This design was run with a modified .lib file in place of the original IHP SG13G2 PDK's. Gate delays, capacitances and power were changed (see the excerpt below), so these are not the results of the original IHP SG13G2. The PDK's .lef, .gds and wire RC files are unchanged.

==> src/rtl/fp16_seq_pkg.sv <==
// rtl/fp16_seq_pkg.sv - shared types and constants for the FP16 add sequencer
package fp16_seq_pkg;

    typedef enum logic [2:0] {
        S_IDLE,
        S_UNPACK,
        S_ALIGN,
        S_SUM,
        S_RESP
    } state_t;

    localparam int FLAG_SPECIAL       = 4;
    localparam int FLAG_SIGN_MISMATCH = 3;
    localparam int FLAG_UF            = 2;
    localparam int FLAG_OF            = 1;
    localparam int FLAG_INEXACT       = 0;

    localparam logic [15:0] QNAN      = 16'h7E00;
    localparam int          EXP_MAX   = 31;
    localparam int          ALIGN_MAX = 11;

endpackage

==> src/rtl/fp16_rr_arbiter.sv <==
// rtl/fp16_rr_arbiter.sv - 2-way round-robin arbiter with pointer register
module fp16_rr_arbiter (
    input  logic       CLK,
    input  logic       RST_N,
    input  logic       i_en,
    input  logic [1:0] i_req,
    output logic       o_winner,
    output logic [1:0] o_grant
);

    logic r_ptr;

    always_comb begin
        o_winner = i_req[r_ptr] ? r_ptr : ~r_ptr;
        o_grant  = 2'b00;
        if (i_en && i_req[o_winner]) begin
            o_grant[o_winner] = 1'b1;
        end
    end

    // Pointer moves to the requester that lost, so a held request cannot starve the other
    always_ff @(posedge CLK or negedge RST_N) begin
        if (!RST_N) begin
            r_ptr <= 1'b0;
        end else if (|o_grant) begin
            r_ptr <= ~o_winner;
        end
    end

endmodule

==> src/rtl/fp16_add_sequencer.sv <==
// rtl/fp16_add_sequencer.sv - shares one FP16 magnitude-sum datapath between two requesters
// Define FP16_SEQ_BARREL_EN to align in a single cycle instead of one bit per cycle.
module fp16_add_sequencer
    import fp16_seq_pkg::*;
#(
    parameter int EXP_W  = 5,
    parameter int MANT_W = 11
) (
    input  logic              CLK,
    input  logic              RST_N,
    input  logic              REQ0_VALID,
    output logic              REQ0_READY,
    input  logic [15:0]       REQ0_A,
    input  logic [15:0]       REQ0_B,
    input  logic              REQ1_VALID,
    output logic              REQ1_READY,
    input  logic [15:0]       REQ1_A,
    input  logic [15:0]       REQ1_B,
    output logic              RSP_VALID,
    input  logic              RSP_READY,
    output logic              RSP_ID,
    output logic [15:0]       RSP_Q,
    output logic [4:0]        RSP_FLAGS,
    output logic [EXP_W-1:0]  DP_EXP,
    output logic [MANT_W-1:0] DP_MANT_A,
    output logic [MANT_W-1:0] DP_MANT_B,
    output logic              DP_STICKY,
    input  logic [15:0]       DP_Q,
    input  logic [4:0]        DP_FLAGS,
    output logic              BUSY
);

    state_t              r_state, w_next;
    logic                w_winner;
    logic [1:0]          w_grant;
    logic                r_id, r_sign, r_sticky;
    logic [15:0]         r_a, r_b, r_rsp_q;
    logic [4:0]          r_rsp_flags, w_sum_flags;
    logic [3:0]          r_count, w_cnt;
    logic [EXP_W-1:0]    r_dp_exp;
    logic [MANT_W-1:0]   r_mant_a, r_mant_b;

    logic [EXP_W-1:0]    w_ea, w_eb, w_eff_a, w_eff_b, w_big_e, w_small_e, w_diff;
    logic [MANT_W-1:0]   w_man_a, w_man_b, w_big_m, w_small_m;
    logic                w_swap, w_inf_a, w_inf_b, w_nan, w_special, w_mismatch;
    logic [15:0]         w_special_q;
    logic                w_unused;

    fp16_rr_arbiter u_arb (
        .CLK      (CLK),
        .RST_N    (RST_N),
        .i_en     (r_state == S_IDLE),
        .i_req    ({REQ1_VALID, REQ0_VALID}),
        .o_winner (w_winner),
        .o_grant  (w_grant)
    );

    assign w_ea       = r_a[14:10];
    assign w_eb       = r_b[14:10];
    assign w_eff_a    = (w_ea == '0) ? EXP_W'(1) : w_ea;
    assign w_eff_b    = (w_eb == '0) ? EXP_W'(1) : w_eb;
    assign w_man_a    = {w_ea != '0, r_a[9:0]};
    assign w_man_b    = {w_eb != '0, r_b[9:0]};
    assign w_inf_a    = (w_ea == EXP_W'(EXP_MAX));
    assign w_inf_b    = (w_eb == EXP_W'(EXP_MAX));
    assign w_nan      = (w_inf_a && r_a[9:0] != '0) || (w_inf_b && r_b[9:0] != '0);
    assign w_special  = w_inf_a || w_inf_b;
    assign w_mismatch = r_a[15] != r_b[15];
    // Both-Inf resolves to operand A's sign
    assign w_special_q = w_nan ? QNAN : {(w_inf_a ? r_a[15] : r_b[15]), 15'h7C00};

    assign w_swap    = w_eff_b > w_eff_a;
    assign w_big_e   = w_swap ? w_eff_b : w_eff_a;
    assign w_small_e = w_swap ? w_eff_a : w_eff_b;
    assign w_big_m   = w_swap ? w_man_b : w_man_a;
    assign w_small_m = w_swap ? w_man_a : w_man_b;
    assign w_diff    = w_big_e - w_small_e;
    assign w_cnt     = (w_diff > EXP_W'(ALIGN_MAX)) ? 4'(ALIGN_MAX) : w_diff[3:0];

`ifdef FP16_SEQ_BARREL_EN
    logic [MANT_W-1:0] w_mask;
    assign w_mask = ~({MANT_W{1'b1}} << r_count);
`endif

    always_comb begin
        w_sum_flags = '0;
        w_sum_flags[FLAG_UF:FLAG_INEXACT] = DP_FLAGS[FLAG_UF:FLAG_INEXACT];
    end

    always_ff @(posedge CLK or negedge RST_N) begin
        if (!RST_N) begin
            r_state <= S_IDLE;
        end else begin
            r_state <= w_next;
        end
    end

    always_comb begin
        w_next = r_state;
        case (r_state)
            S_IDLE:   if (|w_grant) w_next = S_UNPACK;
            S_UNPACK: begin
                if (w_special || w_mismatch) w_next = S_RESP;
                else if (w_cnt != '0)        w_next = S_ALIGN;
                else                         w_next = S_SUM;
            end
`ifdef FP16_SEQ_BARREL_EN
            S_ALIGN:  w_next = S_SUM;
`else
            S_ALIGN:  if (r_count == 4'd1) w_next = S_SUM;
`endif
            S_SUM:    w_next = S_RESP;
            S_RESP:   if (RSP_READY) w_next = S_IDLE;
            default:  w_next = S_IDLE;
        endcase
    end

    always_ff @(posedge CLK or negedge RST_N) begin
        if (!RST_N) begin
            r_id        <= 1'b0;
            r_a         <= '0;
            r_b         <= '0;
            r_sign      <= 1'b0;
            r_count     <= '0;
            r_dp_exp    <= '0;
            r_mant_a    <= '0;
            r_mant_b    <= '0;
            r_sticky    <= 1'b0;
            r_rsp_q     <= '0;
            r_rsp_flags <= '0;
        end else begin
            case (r_state)
                S_IDLE: if (|w_grant) begin
                    r_id <= w_winner;
                    r_a  <= w_winner ? REQ1_A : REQ0_A;
                    r_b  <= w_winner ? REQ1_B : REQ0_B;
                end
                S_UNPACK: begin
                    if (w_special) begin
                        r_rsp_q     <= w_special_q;
                        r_rsp_flags <= 5'(1 << FLAG_SPECIAL);
                    end else if (w_mismatch) begin
                        r_rsp_q     <= QNAN;
                        r_rsp_flags <= 5'(1 << FLAG_SIGN_MISMATCH);
                    end else begin
                        r_sign   <= r_a[15];
                        r_dp_exp <= w_big_e;
                        r_mant_a <= w_big_m;
                        r_mant_b <= w_small_m;
                        r_sticky <= 1'b0;
                        r_count  <= w_cnt;
                    end
                end
                S_ALIGN: begin
`ifdef FP16_SEQ_BARREL_EN
                    r_mant_b <= r_mant_b >> r_count;
                    r_sticky <= |(r_mant_b & w_mask);
                    r_count  <= '0;
`else
                    r_mant_b <= r_mant_b >> 1;
                    r_sticky <= r_sticky | r_mant_b[0];
                    r_count  <= r_count - 4'd1;
`endif
                end
                S_SUM: begin
                    r_rsp_q     <= {r_sign, DP_Q[14:0]};
                    r_rsp_flags <= w_sum_flags;
                end
                S_RESP: if (RSP_READY) begin
                    r_id        <= 1'b0;
                    r_dp_exp    <= '0;
                    r_mant_a    <= '0;
                    r_mant_b    <= '0;
                    r_sticky    <= 1'b0;
                    r_rsp_q     <= '0;
                    r_rsp_flags <= '0;
                end
                default: ;
            endcase
        end
    end

    assign w_unused   = ^{DP_Q[15], DP_FLAGS[4:3]};
    assign REQ0_READY = w_grant[0];
    assign REQ1_READY = w_grant[1];
    assign RSP_VALID  = (r_state == S_RESP);
    assign RSP_ID     = r_id;
    assign RSP_Q      = r_rsp_q;
    assign RSP_FLAGS  = r_rsp_flags;
    assign DP_EXP     = r_dp_exp;
    assign DP_MANT_A  = r_mant_a;
    assign DP_MANT_B  = r_mant_b;
    assign DP_STICKY  = r_sticky;
    assign BUSY       = (r_state != S_IDLE);

endmodule

==> config.mk <==
export PLATFORM = ihp-sg13g2
export DESIGN_NAME = fp16_add_sequencer
export DESIGN_NICKNAME = d
export VERILOG_FILES = /design/src/rtl/fp16_seq_pkg.sv /design/src/rtl/fp16_rr_arbiter.sv /design/src/rtl/fp16_add_sequencer.sv
export SDC_FILE = /design/constraint.sdc
export NUM_CORES = 1
export LEC_CHECK = 0
export ABC_AREA = 1
export BUFFER_PORTS_ARGS = -buffer_cell sg13g2_buf_4
export CORE_MARGIN = 22
export CORE_UTILIZATION = 41
export CTS_CLUSTER_DIAMETER = 150
export DETAILED_ROUTE_END_ITERATION = 10
export GPL_TIMING_DRIVEN = 0
export LIB_FILES = /design/modified/sg13g2_stdcell_typ_1p20V_25C.lib
export MAX_ROUTING_LAYER = Metal4
export PLACE_DENSITY = 0.62
export SLEW_MARGIN = 20
export SYNTH_ARGS = -nofsm -noshare
export SYNTH_HDL_FRONTEND = slang
export SYNTH_SLANG_ARGS = --single-unit
==> constraint.sdc <==
create_clock -name CLK -period 1.2 [get_ports CLK]
set_input_delay 0 -clock CLK [delete_from_list [all_inputs] [get_ports CLK]]
set_output_delay 0 -clock CLK [all_outputs]
set_load 0.005 [all_outputs]
==> ihp-sg13g2_excerpts/config.mk <==
# Some lines of ihp-sg13g2/config.mk
# A value set with ?= is a default, which the design's own settings replace.
export DONT_USE_CELLS += \
sg13g2_lgcp_1 \
sg13g2_sighold \
sg13g2_slgcp_1 \
sg13g2_dfrbp_2
export CORE_MARGIN ?= 17.5
export PLACE_DENSITY ?= 0.65
export MIN_ROUTING_LAYER    ?= Metal2
export MAX_ROUTING_LAYER    ?= Metal5
==> ihp-sg13g2_excerpts/tech.lef <==
# Some lines of ihp-sg13g2/lef/sg13g2_tech.lef
LAYER Metal2
  TYPE ROUTING ;
  DIRECTION VERTICAL ;
  PITCH 0.48 ;
  WIDTH 0.20 ;
END Metal2
LAYER Metal3
  TYPE ROUTING ;
  DIRECTION HORIZONTAL ;
  PITCH 0.42 ;
  WIDTH 0.20 ;
END Metal3
LAYER Metal4
  TYPE ROUTING ;
  DIRECTION VERTICAL ;
  PITCH 0.48 ;
  WIDTH 0.20 ;
END Metal4
LAYER Metal5
  TYPE ROUTING ;
  DIRECTION HORIZONTAL ;
  PITCH 0.42 ;
  WIDTH 0.20 ;
END Metal5
# Some lines of ihp-sg13g2/lef/sg13g2_stdcell.lef
SITE CoreSite
  CLASS CORE ;
  SIZE 0.48 BY 3.78 ;
END CoreSite
==> ihp-sg13g2_excerpts/setRC.tcl <==
# Some lines of ihp-sg13g2/setRC.tcl
# Resistance in kohm and capacitance in pF, per um of wire. Final timing uses extracted values instead.
set_layer_rc -layer Metal2 -resistance 2.53519E-03 -capacitance 1.69121E-04
set_layer_rc -layer Metal3 -resistance 1.54329E-03 -capacitance 1.82832E-04
set_layer_rc -layer Metal4 -resistance 6.31424E-04 -capacitance 1.66454E-04
set_layer_rc -layer Metal5 -resistance 6.84051E-04 -capacitance 8.57431E-05
set_wire_rc -signal -resistance 2.07259E-03 -capacitance 1.73072E-04
set_wire_rc -clock -resistance 2.48603E-03 -capacitance 1.44812E-04
==> ihp-sg13g2_excerpts/modified/cells.lib <==
/* modified .lib (not the original values) */
/* Excerpt of the modified library that the flow read. It holds, for a selection of cell families,
   the type with the most instances after synthesis of run 1. It also covers part of the worst setup
   path after layout of run 1. Delay tables are given for some arcs of that path, cut to the rows
   and columns near its slews and loads. Further tables are examples, with their first few index
   points only. Other cells, attributes and tables are omitted. */
/* /design/modified/sg13g2_stdcell_typ_1p20V_25C.lib (modified) */
library (sg13g2_stdcell_typ_1p20V_25C) {
  delay_model : table_lookup;
  capacitive_load_unit (1,pf);
  leakage_power_unit : "1pW";
  time_unit : "1ns";
  voltage_unit : "1V";
  nom_voltage : 1.2;
  power_lut_template (POWER_7x7ds1) {
    variable_1 : input_transition_time;
    variable_2 : total_output_net_capacitance;
  }
  lu_table_template (TIMING_DELAY_7x7ds1) {
    variable_1 : input_net_transition;
    variable_2 : total_output_net_capacitance;
  }
  power_lut_template (passive_POWER_7x1ds1) {
    variable_1 : input_transition_time;
  }
  cell (sg13g2_a22oi_1) {
    area : 10.8486;
    cell_leakage_power : 140.254;
    pin (Y) {
      direction : "output";
      function : "!((A1*A2)+(B1*B2))";
      timing () {
        related_pin : "A1";
        timing_sense : negative_unate;
        timing_type : combinational;
        cell_rise (TIMING_DELAY_7x7ds1) {
          index_1 ("0.0186, 0.0966, 0.174");
          index_2 ("0.001, 0.0234");
          values ( \
            "0.0486678, 0.166995", \
            "0.0738252, 0.19697", \
            "0.0887855, 0.221921" \
          );
        }
      }
    }
    pin (A1) {
      direction : "input";
      capacitance : 0.00338293;
    }
    pin (A2) {
      direction : "input";
      capacitance : 0.0033743;
    }
    pin (B1) {
      direction : "input";
      capacitance : 0.00331128;
    }
    pin (B2) {
      direction : "input";
      capacitance : 0.00328678;
    }
  }
  cell (sg13g2_and2_1) {
    area : 9.072;
    cell_leakage_power : 225.68;
    pin (X) {
      direction : "output";
      function : "(A*B)";
      timing () {
        related_pin : "A";
        timing_sense : positive_unate;
        timing_type : combinational;
        cell_rise (TIMING_DELAY_7x7ds1) {
          index_1 ("0.0186, 0.0966, 0.174");
          index_2 ("0.001, 0.0234");
          values ( \
            "0.0437563, 0.0891541", \
            "0.0650016, 0.111042", \
            "0.0789433, 0.125529" \
          );
        }
      }
    }
    pin (A) {
      direction : "input";
      capacitance : 0.00241543;
    }
    pin (B) {
      direction : "input";
      capacitance : 0.00240931;
    }
  }
  cell (sg13g2_buf_1) {
    area : 7.2576;
    cell_leakage_power : 121.349;
    pin (X) {
      direction : "output";
      function : "A";
    }
    pin (A) {
      direction : "input";
      capacitance : 0.00176544;
    }
  }
  cell (sg13g2_buf_2) {
    area : 9.072;
    pin (X) {
      direction : "output";
      function : "A";
      timing () {
        related_pin : "A";
        timing_sense : positive_unate;
        timing_type : combinational;
        cell_rise (TIMING_DELAY_7x7ds1) {
          index_1 ("0.0186, 0.0966");
          index_2 ("0.001, 0.0468, 0.078");
          values ( \
            "0.0342017, 0.0769832, 0.10368", \
            "0.0570401, 0.100481, 0.127148" \
          );
        }
      }
    }
    pin (A) {
      direction : "input";
      capacitance : 0.00204302;
    }
  }
  cell (sg13g2_dfrbpq_1) {
    area : 48.9888;
    cell_leakage_power : 418.623;
    pin (Q) {
      direction : "output";
      function : "IQ";
      timing () {
        related_pin : "CLK";
        timing_sense : non_unate;
        timing_type : rising_edge;
        cell_rise (TIMING_DELAY_7x7ds1) {
          index_1 ("0.0186, 0.0966, 0.174");
          index_2 ("0.001, 0.0234");
          values ( \
            "0.0812822, 0.115209", \
            "0.100819, 0.135045", \
            "0.114167, 0.14833" \
          );
        }
      }
    }
    pin (CLK) {
      direction : "input";
      capacitance : 0.00265889;
      internal_power () {
        rise_power (passive_POWER_7x1ds1) {
          index_1 ("0.0186, 0.0966, 0.174");
          values ( \
            "0.0141399, 0.0136454, 0.0136792" \
          );
        }
      }
    }
    pin (D) {
      direction : "input";
      capacitance : 0.00136284;
    }
    pin (RESET_B) {
      direction : "input";
      capacitance : 0.00488319;
    }
    ff (IQ,IQN) {
      clear : "RESET_B'";
      clocked_on : "CLK";
      next_state : "D";
    }
  }
  cell (sg13g2_inv_1) {
    area : 5.4432;
    cell_leakage_power : 86.3144;
    pin (Y) {
      direction : "output";
      function : "!(A)";
      timing () {
        related_pin : "A";
        timing_sense : negative_unate;
        timing_type : combinational;
        cell_rise (TIMING_DELAY_7x7ds1) {
          index_1 ("0.0186, 0.0966");
          index_2 ("0.001, 0.0234, 0.039");
          values ( \
            "0.0176856, 0.0730113, 0.110198", \
            "0.0342567, 0.109546, 0.148214" \
          );
        }
      }
      internal_power () {
        related_pin : "A";
        rise_power (POWER_7x7ds1) {
          index_1 ("0.0186, 0.0966");
          index_2 ("0.001, 0.0234, 0.039");
          values ( \
            "0.00215609, 0.00277259, 0.00276412", \
            "0.00215545, 0.00242941, 0.00253826" \
          );
        }
      }
    }
    pin (A) {
      direction : "input";
      capacitance : 0.00278143;
    }
  }
  cell (sg13g2_mux2_1) {
    area : 18.144;
    cell_leakage_power : 199.535;
    pin (X) {
      direction : "output";
      function : "(!S*A0)+(S*A1)";
      timing () {
        related_pin : "A0";
        timing_sense : positive_unate;
        timing_type : combinational;
        cell_rise (TIMING_DELAY_7x7ds1) {
          index_1 ("0.0186, 0.0966");
          index_2 ("0.001, 0.0234");
          values ( \
            "0.0505456, 0.0957274", \
            "0.0732667, 0.118661" \
          );
        }
      }
    }
    pin (A0) {
      direction : "input";
      capacitance : 0.00228005;
    }
    pin (A1) {
      direction : "input";
      capacitance : 0.00236538;
    }
    pin (S) {
      direction : "input";
      capacitance : 0.00414125;
    }
  }
  cell (sg13g2_nand2_1) {
    area : 7.2576;
    cell_leakage_power : 138.93;
    pin (Y) {
      direction : "output";
      function : "!(A*B)";
      internal_power () {
        related_pin : "B";
        rise_power (POWER_7x7ds1) {
          index_1 ("0.0186, 0.0966");
          index_2 ("0.001, 0.0234, 0.039");
          values ( \
            "0.00163043, 0.00175375, 0.00173312", \
            "0.00150292, 0.00163996, 0.00164431" \
          );
        }
      }
    }
    pin (A) {
      direction : "input";
      capacitance : 0.00314566;
    }
    pin (B) {
      direction : "input";
      capacitance : 0.00324615;
    }
  }
  cell (sg13g2_nand3_1) {
    area : 9.072;
    pin (Y) {
      direction : "output";
      function : "!(A*B*C)";
      timing () {
        related_pin : "C";
        timing_sense : negative_unate;
        timing_type : combinational;
        cell_rise (TIMING_DELAY_7x7ds1) {
          index_1 ("0.0186, 0.0966");
          index_2 ("0.001, 0.0234");
          values ( \
            "0.0244815, 0.0747974", \
            "0.0481678, 0.108882" \
          );
        }
      }
    }
    pin (A) {
      direction : "input";
      capacitance : 0.00313895;
    }
    pin (B) {
      direction : "input";
      capacitance : 0.00328034;
    }
    pin (C) {
      direction : "input";
      capacitance : 0.0032473;
    }
  }
  cell (sg13g2_nor2_1) {
    area : 7.2576;
    cell_leakage_power : 111.947;
    pin (Y) {
      direction : "output";
      function : "!(A+B)";
    }
    pin (A) {
      direction : "input";
      capacitance : 0.00270621;
    }
    pin (B) {
      direction : "input";
      capacitance : 0.00259796;
    }
  }
  cell (sg13g2_nor2b_2) {
    area : 12.7008;
    pin (Y) {
      direction : "output";
      function : "!(A+!B_N)";
      timing () {
        related_pin : "A";
        timing_sense : negative_unate;
        timing_type : combinational;
        cell_rise (TIMING_DELAY_7x7ds1) {
          index_1 ("0.0186, 0.0966");
          index_2 ("0.001, 0.0468");
          values ( \
            "0.0236559, 0.128527", \
            "0.0395051, 0.155727" \
          );
        }
      }
    }
    pin (A) {
      direction : "input";
      capacitance : 0.00504777;
    }
    pin (B_N) {
      direction : "input";
      capacitance : 0.00238562;
    }
  }
  cell (sg13g2_o21ai_1) {
    area : 9.072;
    cell_leakage_power : 221.62;
    pin (Y) {
      direction : "output";
      function : "!((A1+A2)*B1)";
      timing () {
        related_pin : "A2";
        timing_sense : negative_unate;
        timing_type : combinational;
        cell_rise (TIMING_DELAY_7x7ds1) {
          index_1 ("0.0186, 0.0966");
          index_2 ("0.001, 0.0234");
          values ( \
            "0.0491264, 0.181746", \
            "0.0738338, 0.211673" \
          );
        }
      }
    }
    pin (A1) {
      direction : "input";
      capacitance : 0.00310183;
    }
    pin (A2) {
      direction : "input";
      capacitance : 0.00307335;
    }
    pin (B1) {
      direction : "input";
      capacitance : 0.00295286;
    }
  }
  cell (sg13g2_xnor2_1) {
    area : 14.5152;
    cell_leakage_power : 262.935;
    pin (Y) {
      direction : "output";
      function : "!(A^B)";
      timing () {
        related_pin : "B";
        timing_sense : non_unate;
        timing_type : combinational;
        cell_rise (TIMING_DELAY_7x7ds1) {
          index_1 ("0.0186, 0.0966");
          index_2 ("0.001, 0.0234, 0.039");
          values ( \
            "0.0230986, 0.0883029, 0.132414", \
            "0.0369652, 0.105949, 0.150203" \
          );
        }
      }
    }
    pin (A) {
      direction : "input";
      capacitance : 0.0047223;
    }
    pin (B) {
      direction : "input";
      capacitance : 0.00427418;
    }
  }
}
The following results are with the modified .lib, not the original.
# [Cells and area after synthesis of run 1, for the excerpt's cell types]
[synth_cell_usage] cell="nand2_1" n=152 total_area_um2=1103.2
[synth_cell_usage] cell="inv_1" n=97 total_area_um2=528.0
[synth_cell_usage] cell="dfrbpq_1" n=91 total_area_um2=4458.0
[synth_cell_usage] cell="o21ai_1" n=55 total_area_um2=499.0
[synth_cell_usage] cell="nand3_1" n=49 total_area_um2=444.5
[synth_cell_usage] cell="nor2_1" n=30 total_area_um2=217.7
[synth_cell_usage] cell="a22oi_1" n=28 total_area_um2=303.8
[synth_cell_usage] cell="buf_1" n=24 total_area_um2=174.2
[synth_cell_usage] cell="nor2b_2" n=6 total_area_um2=76.2
[synth_cell_usage] cell="xnor2_1" n=5 total_area_um2=72.6
[synth_cell_usage] cell="and2_1" n=3 total_area_um2=27.2
[synth_cell_usage] cell="buf_2" n=2 total_area_um2=18.1
[synth_cell_usage] cell="mux2_1" n=1 total_area_um2=18.1
[synth_cell_usage] cell="other types (20)" n=71 total_area_um2=821.9
[synth_cell_usage] cell="total" n=614 total_area_um2=8762.5

# [Slew, load and delay along the final worst setup path of run 1]
# Extracted parasitics: loads include the wires, and delays are computed at the effective capacitance, not at the whole load.
[layout_launch] path_kind="flip-flop to flip-flop" launch_clk_at_ns=0.1473
[layout_arcs] cell="dfrbpq_1" pins="CLK to Q" edge_in_out="rise to rise" wire_delay_in_ns=0.0000 input_slew_ns=0.0143 fanout=1 load_pF=0.0051 arc_delay_ns=0.0865 t_out_ns=0.2338
[layout_arcs] cell="buf_4" pins="A to X" edge_in_out="rise to rise" wire_delay_in_ns=0.0000 input_slew_ns=0.0166 fanout=7 load_pF=0.0394 arc_delay_ns=0.0612 t_out_ns=0.2951
[layout_arcs] cell="xnor2_1" pins="B to Y" edge_in_out="rise to rise" wire_delay_in_ns=0.0009 input_slew_ns=0.0329 fanout=3 load_pF=0.0180 arc_delay_ns=0.0755 t_out_ns=0.3714
[layout_arcs] cell="nand2_2" pins="B to Y" edge_in_out="rise to fall" wire_delay_in_ns=0.0002 input_slew_ns=0.0845 fanout=2 load_pF=0.0104 arc_delay_ns=0.0595 t_out_ns=0.4311
[layout_arcs] cell="inv_1" pins="A to Y" edge_in_out="fall to rise" wire_delay_in_ns=0.0001 input_slew_ns=0.0369 fanout=1 load_pF=0.0064 arc_delay_ns=0.0360 t_out_ns=0.4671
[layout_arcs] cell="nor2b_2" pins="B_N to Y" edge_in_out="rise to rise" wire_delay_in_ns=0.0001 input_slew_ns=0.0310 fanout=1 load_pF=0.0066 arc_delay_ns=0.0778 t_out_ns=0.5450
[layout_arcs] cell="nor2b_2" pins="A to Y" edge_in_out="rise to fall" wire_delay_in_ns=0.0001 input_slew_ns=0.0345 fanout=1 load_pF=0.0060 arc_delay_ns=0.0237 t_out_ns=0.5687
[layout_arcs] cell="nor2b_2" pins="A to Y" edge_in_out="fall to rise" wire_delay_in_ns=0.0000 input_slew_ns=0.0209 fanout=1 load_pF=0.0064 arc_delay_ns=0.0366 t_out_ns=0.6054
[layout_arcs] cell="nor2b_2" pins="A to Y" edge_in_out="rise to fall" wire_delay_in_ns=0.0001 input_slew_ns=0.0342 fanout=2 load_pF=0.0133 arc_delay_ns=0.0311 t_out_ns=0.6365
[layout_arcs] cell="nor2b_2" pins="A to Y" edge_in_out="fall to rise" wire_delay_in_ns=0.0002 input_slew_ns=0.0286 fanout=2 load_pF=0.0164 arc_delay_ns=0.0614 t_out_ns=0.6981
[layout_arcs] cell="buf_2" pins="A to X" edge_in_out="rise to rise" wire_delay_in_ns=0.0003 input_slew_ns=0.0643 fanout=1 load_pF=0.0127 arc_delay_ns=0.0586 t_out_ns=0.7570
[layout_arcs] cell="nor2b_2" pins="A to Y" edge_in_out="rise to fall" wire_delay_in_ns=0.0003 input_slew_ns=0.0232 fanout=1 load_pF=0.0102 arc_delay_ns=0.0252 t_out_ns=0.7825
[layout_arcs] cell="nor2_2" pins="B to Y" edge_in_out="fall to rise" wire_delay_in_ns=0.0001 input_slew_ns=0.0253 fanout=3 load_pF=0.0116 arc_delay_ns=0.0505 t_out_ns=0.8331
[layout_arcs] cell="nand3_1" pins="A to Y" edge_in_out="rise to fall" wire_delay_in_ns=0.0001 input_slew_ns=0.0492 fanout=3 load_pF=0.0118 arc_delay_ns=0.0949 t_out_ns=0.9281
[layout_arcs] cell="nand3_1" pins="C to Y" edge_in_out="fall to rise" wire_delay_in_ns=0.0001 input_slew_ns=0.0932 fanout=2 load_pF=0.0102 arc_delay_ns=0.0720 t_out_ns=1.0002
[layout_arcs] cell="nand2_2" pins="A to Y" edge_in_out="rise to fall" wire_delay_in_ns=0.0001 input_slew_ns=0.0551 fanout=2 load_pF=0.0112 arc_delay_ns=0.0485 t_out_ns=1.0487
[layout_arcs] cell="o21ai_1" pins="A2 to Y" edge_in_out="fall to rise" wire_delay_in_ns=0.0000 input_slew_ns=0.0391 fanout=1 load_pF=0.0057 arc_delay_ns=0.0837 t_out_ns=1.1325
[layout_arcs] cell="buf_2" pins="A to X" edge_in_out="rise to rise" wire_delay_in_ns=0.0001 input_slew_ns=0.0773 fanout=2 load_pF=0.0140 arc_delay_ns=0.0635 t_out_ns=1.1960
[layout_arcs] cell="nand3_1" pins="B to Y" edge_in_out="rise to fall" wire_delay_in_ns=0.0003 input_slew_ns=0.0248 fanout=1 load_pF=0.0077 arc_delay_ns=0.0750 t_out_ns=1.2712
[layout_arcs] cell="nand2_1" pins="A to Y" edge_in_out="fall to rise" wire_delay_in_ns=0.0001 input_slew_ns=0.0668 fanout=1 load_pF=0.0078 arc_delay_ns=0.0461 t_out_ns=1.3174
[layout_arcs] cell="nand2_2" pins="A to Y" edge_in_out="rise to fall" wire_delay_in_ns=0.0001 input_slew_ns=0.0379 fanout=1 load_pF=0.0016 arc_delay_ns=0.0268 t_out_ns=1.3443
[layout_path_end] arrival_time_ns=1.3443 required_ns=1.2904 slack_ns=-0.0539

The following results are with the modified .lib, not the original.
==> flow_summary.yaml, run 1 <==
run_status:
  status: "complete, but fails checks"
  failed_checks: "max-fanout violations, negative setup slack"
route:
  antenna_left: 0
  routed_via_density: 5.66
  routed_wl_mm: 24.3
  post_drt_wl_per_cell_um: 26.6
  vias: 5170
  drt_iter0_drc: 261
  firstDrtPassIters: 4
  drc: 0
timing:
  whs_ps: 28.1
  finalSetupTns_ps: -83.4
  hold_viol_final: 0
  slew_viol_final: 0
  setup_slack_ps: -53.9
  worst_pin_slew_ps: 231
  setup_viol: 2
  fin_crit_ps: 1250
  clock_skew_ps: 7.26
  max_freq_mhz: 798
  rsz0062_at_grt: "yes"
  slew_headroom: 0.908
  fin_crit_sh: 1.04
  drv_fanout: 1
worst_setup_path:
  cp_max_fo: 7
  path_delay_family: "simple AND/OR/NAND/NOR gates"
  critical_path_arrival_ps: 1340
  cp-end-kind: "flop"
  cp_common_cell: "nor2b_2"
  cp-start-kind: "flop"
  crit_chain: "buf_4 > xnor2_1 > nand2_2 > inv_1 > nor2b_2 > nor2b_2 > nor2b_2 > nor2b_2 > nor2b_2 > buf_2 > nor2b_2 > nor2_2 > nand3_1 > nand3_1 > nand2_2 > o21ai_1 > buf_2 > nand3_1 > nand2_1 > nand2_2"
  cpPeakStageDelay_ps: 90
  crit_type: "reg -> reg"
  cp_num_buf_inv: 4
  slowest_stage: "dfrbpq_1"
  cp.required_ps: 1290
synth:
  synth_top_area_share: 0.509
  synthCells: 614
  ys_warn_count: 1
  ys_seq_area_frac: 0.509
  synthXorXnorAreaFrac: 0.00994
  synth_nets: 704
  synth_comb_area_leader: "simple AND/OR/NAND/NOR gates"
  synth_area_leaders: "dfrbpq_1, nand2_1, inv_1"
  synth_cell_types: 33
  synth-compound-area-share: 0.116
  muxShareOfSynthArea: 0.00207
  avgSynthCellArea_um2: 14.3
  ys_ff_latch: 91
  synth_area_leader_cell: "dfrbpq_1"
  synth_simple_gate_area_frac: 0.261
  netlist_area_um2: 8760
placement:
  dp_hpwl_mm: 18.7
  place_area_um2: 11100
  pre_cts_ws_ps: -83.6
  place.gp.congestion: 0.742
  io_buffers: 140
global_route:
  metal2_usage: 0.209
  grt_pass1_wl_mm: 37.0
  grt.overflow.total: 0
  use_metal4: 0.000745
  grt_pass1_vias: 5438
  antenna_found_initial: 0
  gr-usage-all-layers: 0.127
  use_metal3: 0.161
  grt_max_degree: 17
  grt-busiest-layer: "Metal2"
cells_and_area:
  fill_cells: 1055
  mostFrequentLayoutCell: "nand2_1"
  final_cell_mix: "nand2_1, buf_4, inv_1"
  drive_above_1_share: 0.235
  syn2layout_area_growth_pct: 52.7
  nNetsFinal: 1001
  finalInstanceArea_um2: 13400
  diodes: 0
floorplanning:
  start_util: 0.418
  chipHeight_um: 190
  dieArea_um2: 36200
  nWellTaps: 0
  coreArea_um2: 21000
  die_x_um: 190
  io_pins: 144
  rows: 38
power_and_ir_drop:
  ir_worst_vdd_mv: 24.7
  pwr_density_cell_nw_per_um2: 1500
  p_leak_nw: 602
clock_network:
  cts_tree: "done"
  cts.clk_slew.worst_paths_ps: 10
  clk_latency_ps: 150
  cts-root-buf: "buf_8"
  clock-sinks: 91
  clk_path_buf_depth: 2
  numCtsBuffers: 17
  h-tree-depth: 4
run:
  maxCapViolCount: 0
hold_path:
  hold_path_class: "in -> reg"
path summary, 6_finish.rpt:
check	startpoint	end	slack, ps	depth (start not counted)
hold reg to reg	DP_EXP[4]	DP_EXP[4]	160	2
setup reg to reg	r_a[11]	r_count[1]	-50	20
min in group asynchronous	RST_N	r_b[12]	150	3
setup / recovery	r_a[11]	r_count[1]	-50	20
hold / removal	DP_Q[12]	RSP_Q[12]	30	3
max in group asynchronous	RST_N	RSP_Q[0]	750	5
state kept, by name, indices dropped and copies added, names as in the netlist, 3 cells and up:
register	cells
r_a	16
DP_MANT_B	11
RSP_Q	16
r_count	4
DP_EXP	5
RSP_FLAGS	5
r_b	16
r_state	3
DP_MANT_A	11
cell usage after synthesis:
cell type	number
a21o_1	3
a21oi_1	15
a21oi_2	2
a221oi_1	1
a22oi_1	28
and2_1	3
and3_1	1
buf_1	24
buf_16	1
buf_2	2
buf_4	3
buf_8	2
dfrbpq_1	91
inv_1	97
inv_2	1
inv_4	1
inv_8	1
mux2_1	1
nand2_1	152
nand2_2	7
nand2b_1	3
nand3_1	49
nand4_1	3
nor2_1	30
nor2_2	9
nor2b_1	4
nor2b_2	6
nor3_1	7
nor3_2	1
nor4_1	5
o21ai_1	55
xnor2_1	5
xor2_1	1
cell families (layout without fill, tap and decap cells):
family	Yosys count	after routing
multiplexers	1	1
AND/OR/NAND/NOR	280	280
flip-flops	91	91
XOR/XNOR	6	6
AO/OA/AOI/OAI	104	104
buffers and inverters	132	432
final cells by class:
cell class	instances	area, um^2	share of cell area
Inverter	100	577	0.0431
Multi-Input combinational cell	391	3460	0.258
Clock inverter	5	27.2	0.00203
Timing Repair Buffer	279	3800	0.284
Clock buffer	17	749	0.0560
Buffer	31	314	0.0235
Sequential cell	91	4460	0.334
through the flow:
step / power (mW) / utilization / cells
floorplan: 12.5 / - / 614
global placement: 14.8 / 0.515 / 754
detailed placement: 15.2 / 0.529 / 793
CTS: 19.4 / 0.628 / 896
global route: 21.1 / 0.639 / 914
finish: 20.1 / 0.639 / 914
layer usage:
layer / up-vias / routed length [um]
Metal5: - / 0
Metal4: 0 / 776
Metal1: 2638 / -
Metal3: 150 / 11900
Metal2: 2382 / 11600
what timing repair did:
action,in CTS,in global routing
endpoints found under the hold margin,46,0
gates resized for setup,3,22
pin swaps,4,13
setup buffers,3,19
gates cloned,0,0
hold buffers,78,0
endpoints found under the setup margin,15,44
power breakdown:
part	total [mW]	internal, mW	switching [mW]
Combinational	8.60	4.59	4.01
Sequential	8.41	7.81	0.602
Clock	3.06	2.20	0.861
worst register-to-register path, stage delays in order (launching register included):
cell and delay (ps):
dfrbpq_1 90, buf_4 60, xnor2_1 80, nand2_2 60, inv_1 40, nor2b_2 80
nor2b_2 20, nor2b_2 40, nor2b_2 30, nor2b_2 60, buf_2 60, nor2b_2 30
nor2_2 50, nand3_1 100, nand3_1 70, nand2_2 50, o21ai_1 80, buf_2 60
nand3_1 80, nand2_1 50, nand2_2 30
No activity file was read; power rests on OpenSTA's default activity.
==> run 2, diff against run 1 <==
--- a/config.mk
+++ b/config.mk
@@ -8,13 +8,14 @@
 export ABC_AREA = 1
 export BUFFER_PORTS_ARGS = -buffer_cell sg13g2_buf_4
 export CORE_MARGIN = 22
-export CORE_UTILIZATION = 41
+export CORE_UTILIZATION = 54
 export CTS_CLUSTER_DIAMETER = 150
 export DETAILED_ROUTE_END_ITERATION = 10
 export GPL_TIMING_DRIVEN = 0
 export LIB_FILES = /design/modified/sg13g2_stdcell_typ_1p20V_25C.lib
 export MAX_ROUTING_LAYER = Metal4
-export PLACE_DENSITY = 0.62
+export PLACE_DENSITY = 0.8
+export SETUP_SLACK_MARGIN = 0.5
 export SLEW_MARGIN = 20
 export SYNTH_ARGS = -nofsm -noshare
 export SYNTH_HDL_FRONTEND = slang
The following results are with the modified .lib, not the original.
==> run 2 against run 1 <==
The flow still finishes with violations (max-fanout violations, negative setup slack); hold slack lost 27 ps; utilization increased by 35 points; clock power decreased by 29%; register-to-register slack worse by 290 ps; critical endpoint is now DP_MANT_B[10]; sequential share of layout area is 4.8 points lower; clock skew up 2.8 ps; count of clock-buffer cells in the layout up 10.
==> flow_summary.yaml, run 2 (synthesis gave the netlist of run 1 again) <==
worst_setup_path:
  cp-end-kind: "flop"
  cp_max_fo: 3
  cp.required_ps: 1320
  cp_common_cell: "buf_1"
  cp-start-kind: "flop"
  slowest_stage: "dfrbpq_1"
  crit_type: "reg -> reg"
  cpPeakStageDelay_ps: 100
  critical_path_arrival_ps: 1660
timing:
  rsz0062_at_grt: "yes"
  worst_pin_slew_ps: 357
  hold_viol_final: 0
  finalSetupTns_ps: -3420
  slew_headroom: 0.858
  fin_crit_sh: 1.28
  fin_crit_ps: 1540
  setup_slack_ps: -341
  setup_viol: 28
  clock_skew_ps: 10.1
  drv_fanout: 1
  slew_viol_final: 0
  max_freq_mhz: 649
global_route:
  grt_pass1_wl_mm: 51.2
  grt_max_degree: 17
  gr-usage-all-layers: 0.224
  grt_pass1_vias: 6536
  grt.overflow.total: 0
  antenna_found_initial: 0
clock_network:
  numCtsBuffers: 17
  cts.clk_slew.worst_paths_ps: 20
  cts_tree: "done"
  h-tree-depth: 4
  clock-sinks: 91
  clk_path_buf_depth: 2
  cts-root-buf: "buf_4"
  clk_latency_ps: 190
hold_path:
  hold_path_class: "in -> reg"
floorplanning:
  io_pins: 144
  chipHeight_um: 171
  coreArea_um2: 15900
  dieArea_um2: 29400
  nWellTaps: 0
  rows: 33
  die_x_um: 171
  start_util: 0.552
route:
  wl_metal3_mm: 17.9
  routed_via_density: 7.33
  drc: 0
  routed_wl_mm: 44.7
  antenna_left: 0
  post_drt_wl_per_cell_um: 42.4
  wirelength_metal2_mm: 16.9
  drt_iter0_drc: 1222
  wl_metal4_mm: 9.92
  vias: 7721
  firstDrtPassIters: 5
cells_and_area:
  syn2layout_area_growth_pct: 78.2
  fill_cells: 101
  final_cell_mix: "buf_4, buf_1, dfrbpq_1"
  mostFrequentLayoutCell: "buf_4"
  fin_util: 0.984
  drive_above_1_share: 0.370
  nNetsFinal: 1130
  diodes: 0
run_status:
  failed_checks: "max-fanout violations, negative setup slack"
  status: "complete, but fails checks"
power_and_ir_drop:
  p_leak_nw: 309
  ir_worst_vdd_mv: 23.4
  pwr_density_cell_nw_per_um2: 1650
placement:
  io_buffers: 140
  pre_cts_ws_ps: -129
  dp_hpwl_mm: 18.3
  place.gp.congestion: 0.735
run:
  maxCapViolCount: 0
run 2: cell types whose count changed in the layout (fill, tap and decap cells not counted), moves of 6 or more:
cell,delta
buf_8,+50
inv_4,+6
buf_2,+35
nand2_1,-64
inv_2,+7
nand2_2,+64
inv_1,-13
buf_1,+53
run 2: metrics by stage:
step	instances	hold WS, ps	area, um^2	power, mW
after floorplan	614	50.4	8890	12.9
after CTS	998	1.58	14200	20.3
final	1053	1.36	15600	25.8
after global placement	754	109	10900	15.0
after detailed placement	792	107	11200	15.6
after global routing	1053	6.16	15600	26.1
run 2: path summary, 6_finish.rpt:
| kind | from | endpoint | slack, ps | depth (start not counted) |
|---|---|---|---|---|
| max | r_b[13] | DP_MANT_B[10] | -340 | 31 |
| min | DP_Q[10] | RSP_Q[10] | 1 | 3 |
| max reg2reg | r_b[13] | DP_MANT_B[10] | -340 | 31 |
| min reg2reg | RSP_FLAGS[0] | RSP_FLAGS[0] | 190 | 2 |
| max in group asynchronous | RST_N | r_a[14] | 550 | 5 |
| min in group asynchronous | RST_N | r_a[8] | 230 | 3 |
run 2: cell type report:
class	count	area, um^2	share of cell area
sequential	91	4470	0.286
clock inverter	5	27.2	0.00174
multi-input combinational	391	3760	0.241
clock buffer	27	464	0.0297
timing repair buffer	407	5610	0.359
inverter	100	639	0.0409
buffer	32	651	0.0417
run 2: critical path, delay by kind of cell (launching register included):
| kind | cells | cell delay (ps) |
|---|---|---|
| buf+inv | 27 | 1140 |
| flops | 1 | 100 |
| simple gates | 4 | 250 |
run 2: timing repair:
action	CTS	global route
setup endpoints to repair	92	93
resized for setup	105	166
endpoints found under the hold margin	47	1
hold buffers	79	1
cloned	0	0
setup buffers	95	54
pin swaps	28	43
run 2: power by group:
group	internal [mW]	switching [mW]	total (mW)
sequential	7.80	0.889	8.69
combinational	7.78	7.12	14.9
clock	1.22	0.949	2.17
run 2: layer usage:
metal,vias to the layer above,part of all wire,GRT usage
Metal1,2907,-,-
Metal2,3563,0.38,0.404
Metal3,1251,0.40,0.220
Metal4,0,0.22,0.0476
Metal5,-,0,-
==> run 3, diff against run 2 <==
--- a/config.mk
+++ b/config.mk
@@ -7,7 +7,7 @@
 export LEC_CHECK = 0
 export ABC_AREA = 1
 export BUFFER_PORTS_ARGS = -buffer_cell sg13g2_buf_4
-export CORE_MARGIN = 22
+export CORE_MARGIN = 20
 export CORE_UTILIZATION = 54
 export CTS_CLUSTER_DIAMETER = 150
 export DETAILED_ROUTE_END_ITERATION = 10
The following results are with the modified .lib, not the original.
==> run 3 against run 2 <==
The flow now stops in global routing (5_1_grt); synthesized area unchanged; synthesized cell count unchanged.
==> flow_summary.yaml, run 3 <==
synth:
  ys_warn_count: 1
  synth_common_cells: "nand2_1, inv_1, dfrbpq_1, o21ai_1, nand3_1"
  synth_nets: 704
  yosysMostFrequentCell: "nand2_1"
  synthCells: 614
  netlist_area_um2: 8760
  synth_area_leaders: "dfrbpq_1, nand2_1, inv_1"
  synth_top_area_share: 0.509
  ys_seq_area_frac: 0.509
  synth_cell_types: 33
  synth_area_leader_cell: "dfrbpq_1"
  avgSynthCellArea_um2: 14.3
  ys_ff_latch: 91
  synth_ff_type: "dfrbpq_1"
placement:
  place.gp.congestion: 0.743
  io_buffers: 140
  pre_cts_ws_ps: -124
  dp_hpwl_mm: 18.1
floorplanning:
  rows: 32
  chipHeight_um: 167
  die_x_um: 167
  start_util: 0.570
  io_pins: 144
timing:
  worstEndpointGrtRepair: "DP_MANT_B[10]$_DFFE_PN0P_/D"
  endpoint_type: "register input"
run_status:
  stop_stage: "global routing (5_1_grt)"
  status: "aborted with a tool error"
  error_line: "[ERROR DPL-0038] Utilization greater than 100%, impossible to legalize"
clock_network:
  cts-root-buf: "buf_4"
  h-tree-depth: 4
  numCtsBuffers: 17
  clk_path_buf_depth: 2
  clock-sinks: 91
global_route:
  grt_max_degree: 17
run 3: cell counts after synthesis:
Identical to the previous run, type by type.
run 3: what timing repair did:
| item | CTS |
|---|---|
| setup endpoints to repair | 92 |
| setup buffers | 82 |
| endpoints found under the hold margin | 48 |
| pin swaps | 36 |
| resized for setup | 137 |
| gates cloned | 0 |
| hold buffers | 79 |
run 3: kinds of logic after synthesis:
kind of cell / Yosys count / share of synthesized area
xor+xnor: 6 / 0.00994
flops: 91 / 0.509
mux: 1 / 0.00207
simple gates: 280 / 0.261
buf+inv: 132 / 0.102
compound gates: 104 / 0.116
run 3: through the flow:
step	instances	hold slack, ps	area (um^2)
CTS	984	2.68	14300
detailed placement	791	108	11200
global placement	754	109	10900
floorplan	614	50.4	8890
==> run 4, diff against run 3 <==
--- a/config.mk
+++ b/config.mk
@@ -8,14 +8,11 @@
 export ABC_AREA = 1
 export BUFFER_PORTS_ARGS = -buffer_cell sg13g2_buf_4
 export CORE_MARGIN = 20
-export CORE_UTILIZATION = 54
-export CTS_CLUSTER_DIAMETER = 150
+export CORE_UTILIZATION = 40
 export DETAILED_ROUTE_END_ITERATION = 10
 export GPL_TIMING_DRIVEN = 0
 export LIB_FILES = /design/modified/sg13g2_stdcell_typ_1p20V_25C.lib
-export MAX_ROUTING_LAYER = Metal4
-export PLACE_DENSITY = 0.8
-export SETUP_SLACK_MARGIN = 0.5
+export PLACE_DENSITY_LB_ADDON = 0.15
 export SLEW_MARGIN = 20
 export SYNTH_ARGS = -nofsm -noshare
 export SYNTH_HDL_FRONTEND = slang
The following results are with the modified .lib, not the original.
==> run 4 against run 3 <==
The flow now finishes, with violations (max-fanout violations, negative setup slack).
==> flow_summary.yaml, run 4 (synthesis gave the netlist of run 1 again) <==
cells_and_area:
  multiInputGateArea_um2: 3470
  fill_cells: 1049
  syn2layout_area_growth_pct: 54.6
  final_cell_mix: "nand2_1, buf_4, buf_1"
  regArea_um2: 4460
  drive_above_1_share: 0.235
  nNetsFinal: 1024
  fin_util: 0.638
  mostFrequentLayoutCell: "nand2_1"
  diodes: 0
timing:
  hold_viol_final: 0
  slew_headroom: 0.915
  setup_viol: 4
  setup_slack_ps: -74.2
  drv_fanout: 1
  rsz0062_at_grt: "yes"
  max_freq_mhz: 785
  worst_pin_slew_ps: 212
  fin_crit_ps: 1270
  fin_crit_sh: 1.06
  whs_ps: 14.4
  slew_viol_final: 0
  clock_skew_ps: 4.66
hold_path:
  hold_path_class: "in -> async"
worst_setup_path:
  reg2reg_from: "r_b[12]"
  ff2ff_setup_slack_ps: -70
  crit_type: "reg -> reg"
  critical_path_arrival_ps: 1370
  cp-end-kind: "flop"
  cp.required_ps: 1290
  cp_num_buf_inv: 4
  cpPeakStageDelay_ps: 110
  cp-start-kind: "flop"
  r2r.worst_path.cells: 22
  slowest_stage: "nand3_1"
  cp_common_cell: "nor2b_2"
  r2r-end: "r_count[1]"
  cp_max_fo: 5
  crit_chain: "buf_16 > nor2_2 > nand3_1 > buf_1 > nand2_2 > nor2_2 > nor2b_2 > nor2b_2 > nor2b_2 > nor2b_2 > nor2b_2 > buf_2 > nor2b_2 > nor2_2 > nand3_1 > nand3_1 > nand2_2 > o21ai_1 > buf_2 > nand3_1 > nand2_1 > nand2_2"
  path_delay_family: "simple AND/OR/NAND/NOR gates"
run:
  maxCapViolCount: 0
power_and_ir_drop:
  p_total_mw: 20.2
  pwr_density_cell_nw_per_um2: 1490
  p_leak_nw: 616
  ir_worst_vdd_mv: 31.5
placement:
  io_buffers: 140
  place.gp.congestion: 0.593
  dp_hpwl_mm: 18.4
global_route:
  grt_max_degree: 17
  grt_pass1_vias: 5359
  gr-usage-all-layers: 0.0905
  grt_pass1_wl_mm: 36.5
  antenna_found_initial: 0
  grt.overflow.total: 0
floorplanning:
  coreArea_um2: 21200
  dieArea_um2: 35300
  die_x_um: 188
  nWellTaps: 0
  io_pins: 144
  start_util: 0.413
  chipHeight_um: 188
  rows: 38
clock_network:
  clk_path_buf_depth: 2
  h-tree-depth: 4
  clock-sinks: 91
  cts.clk_slew.worst_paths_ps: 20
  clk_latency_ps: 150
  cts_tree: "done"
  numCtsBuffers: 17
  cts-root-buf: "buf_8"
run_status:
  failed_checks: "max-fanout violations, negative setup slack"
  status: "complete, but fails checks"
route:
  antenna_left: 0
  post_drt_wl_per_cell_um: 25.8
  routed_wl_mm: 24.2
  vias: 5175
  drc: 0
  firstDrtPassIters: 5
  wl_metal3_mm: 11.5
  top_layer_used: "Metal4"
  wirelength_metal2_mm: 11.8
  routed_via_density: 5.52
  drt_iter0_drc: 325
  wl_metal4_um: 921
run 4: worst max-delay path by stage:
stage	startpoint	slack, ps	depth (start not counted)	endpoint
4_1_cts	r_b[13]	-3	20	r_count[2]
6_report	r_b[12]	-70	22	r_count[1]
5_1_grt	r_b[12]	-160	22	r_count[1]
3_5_place_dp	r_b[11]	-100	19	r_count[1]
3_3_place_gp	r_a[13]	20	14	DP_MANT_B[2]
2_1_floorplan	r_b[12]	180	21	r_count[1]
run 4: layout make-up:
cell class,instances,share of cell area
Inverter,100,0.0425
Buffer,32,0.0242
Sequential cell,91,0.329
Multi-Input combinational cell,391,0.256
Timing Repair Buffer,301,0.290
Clock buffer,17,0.0553
Clock inverter,5,0.00201
run 4: worst register-to-register path: stages (launching register included):
cell	delay, ps
dfrbpq_2	100
buf_16	40
nor2_2	40
nand3_1	80
buf_1	60
nand2_2	40
nor2_2	30
nor2b_2	40
nor2b_2	20
nor2b_2	40
nor2b_2	30
nor2b_2	60
buf_2	50
nor2b_2	20
nor2_2	50
nand3_1	110
nand3_1	80
nand2_2	60
o21ai_1	80
buf_2	60
nand3_1	50
nand2_1	40
nand2_2	30
run 4: report_power, final:
group | internal [mW] | switching, mW | total, mW
Combinational | 4.62 | 4.11 | 8.74
Sequential | 7.81 | 0.568 | 8.37
Clock | 2.20 | 0.849 | 3.04
run 4: repair_timing:
item / 4_1_cts / 5_1_grt
hold endpoints to repair: 46 / 0
setup endpoints to repair: 14 / 37
setup buffers: 5 / 43
resized for setup: 5 / 22
hold buffers: 78 / 0
pin swaps: 6 / 16
run 4: through the flow:
stage / instances / TNS, ps / setup slack (ps) / area (um^2)
after CTS: 899 / -2.55 / -2.55 / 13200
final: 937 / -176 / -74.2 / 13500
after global placement: 754 / 0 / 19.1 / 10800
after floorplan: 614 / 0 / 179 / 8760
after global routing: 937 / -567 / -157 / 13500
after detailed placement: 794 / -661 / -102 / 11100
run 4: routing by layer:
| metal | GRT usage | vias up |
|---|---|---|
| Metal1 | - | 2678 |
| Metal2 | 0.217 | 2348 |
| Metal3 | 0.151 | 149 |
| Metal4 | 0.00113 | 0 |
| Metal5 | 0 | - |
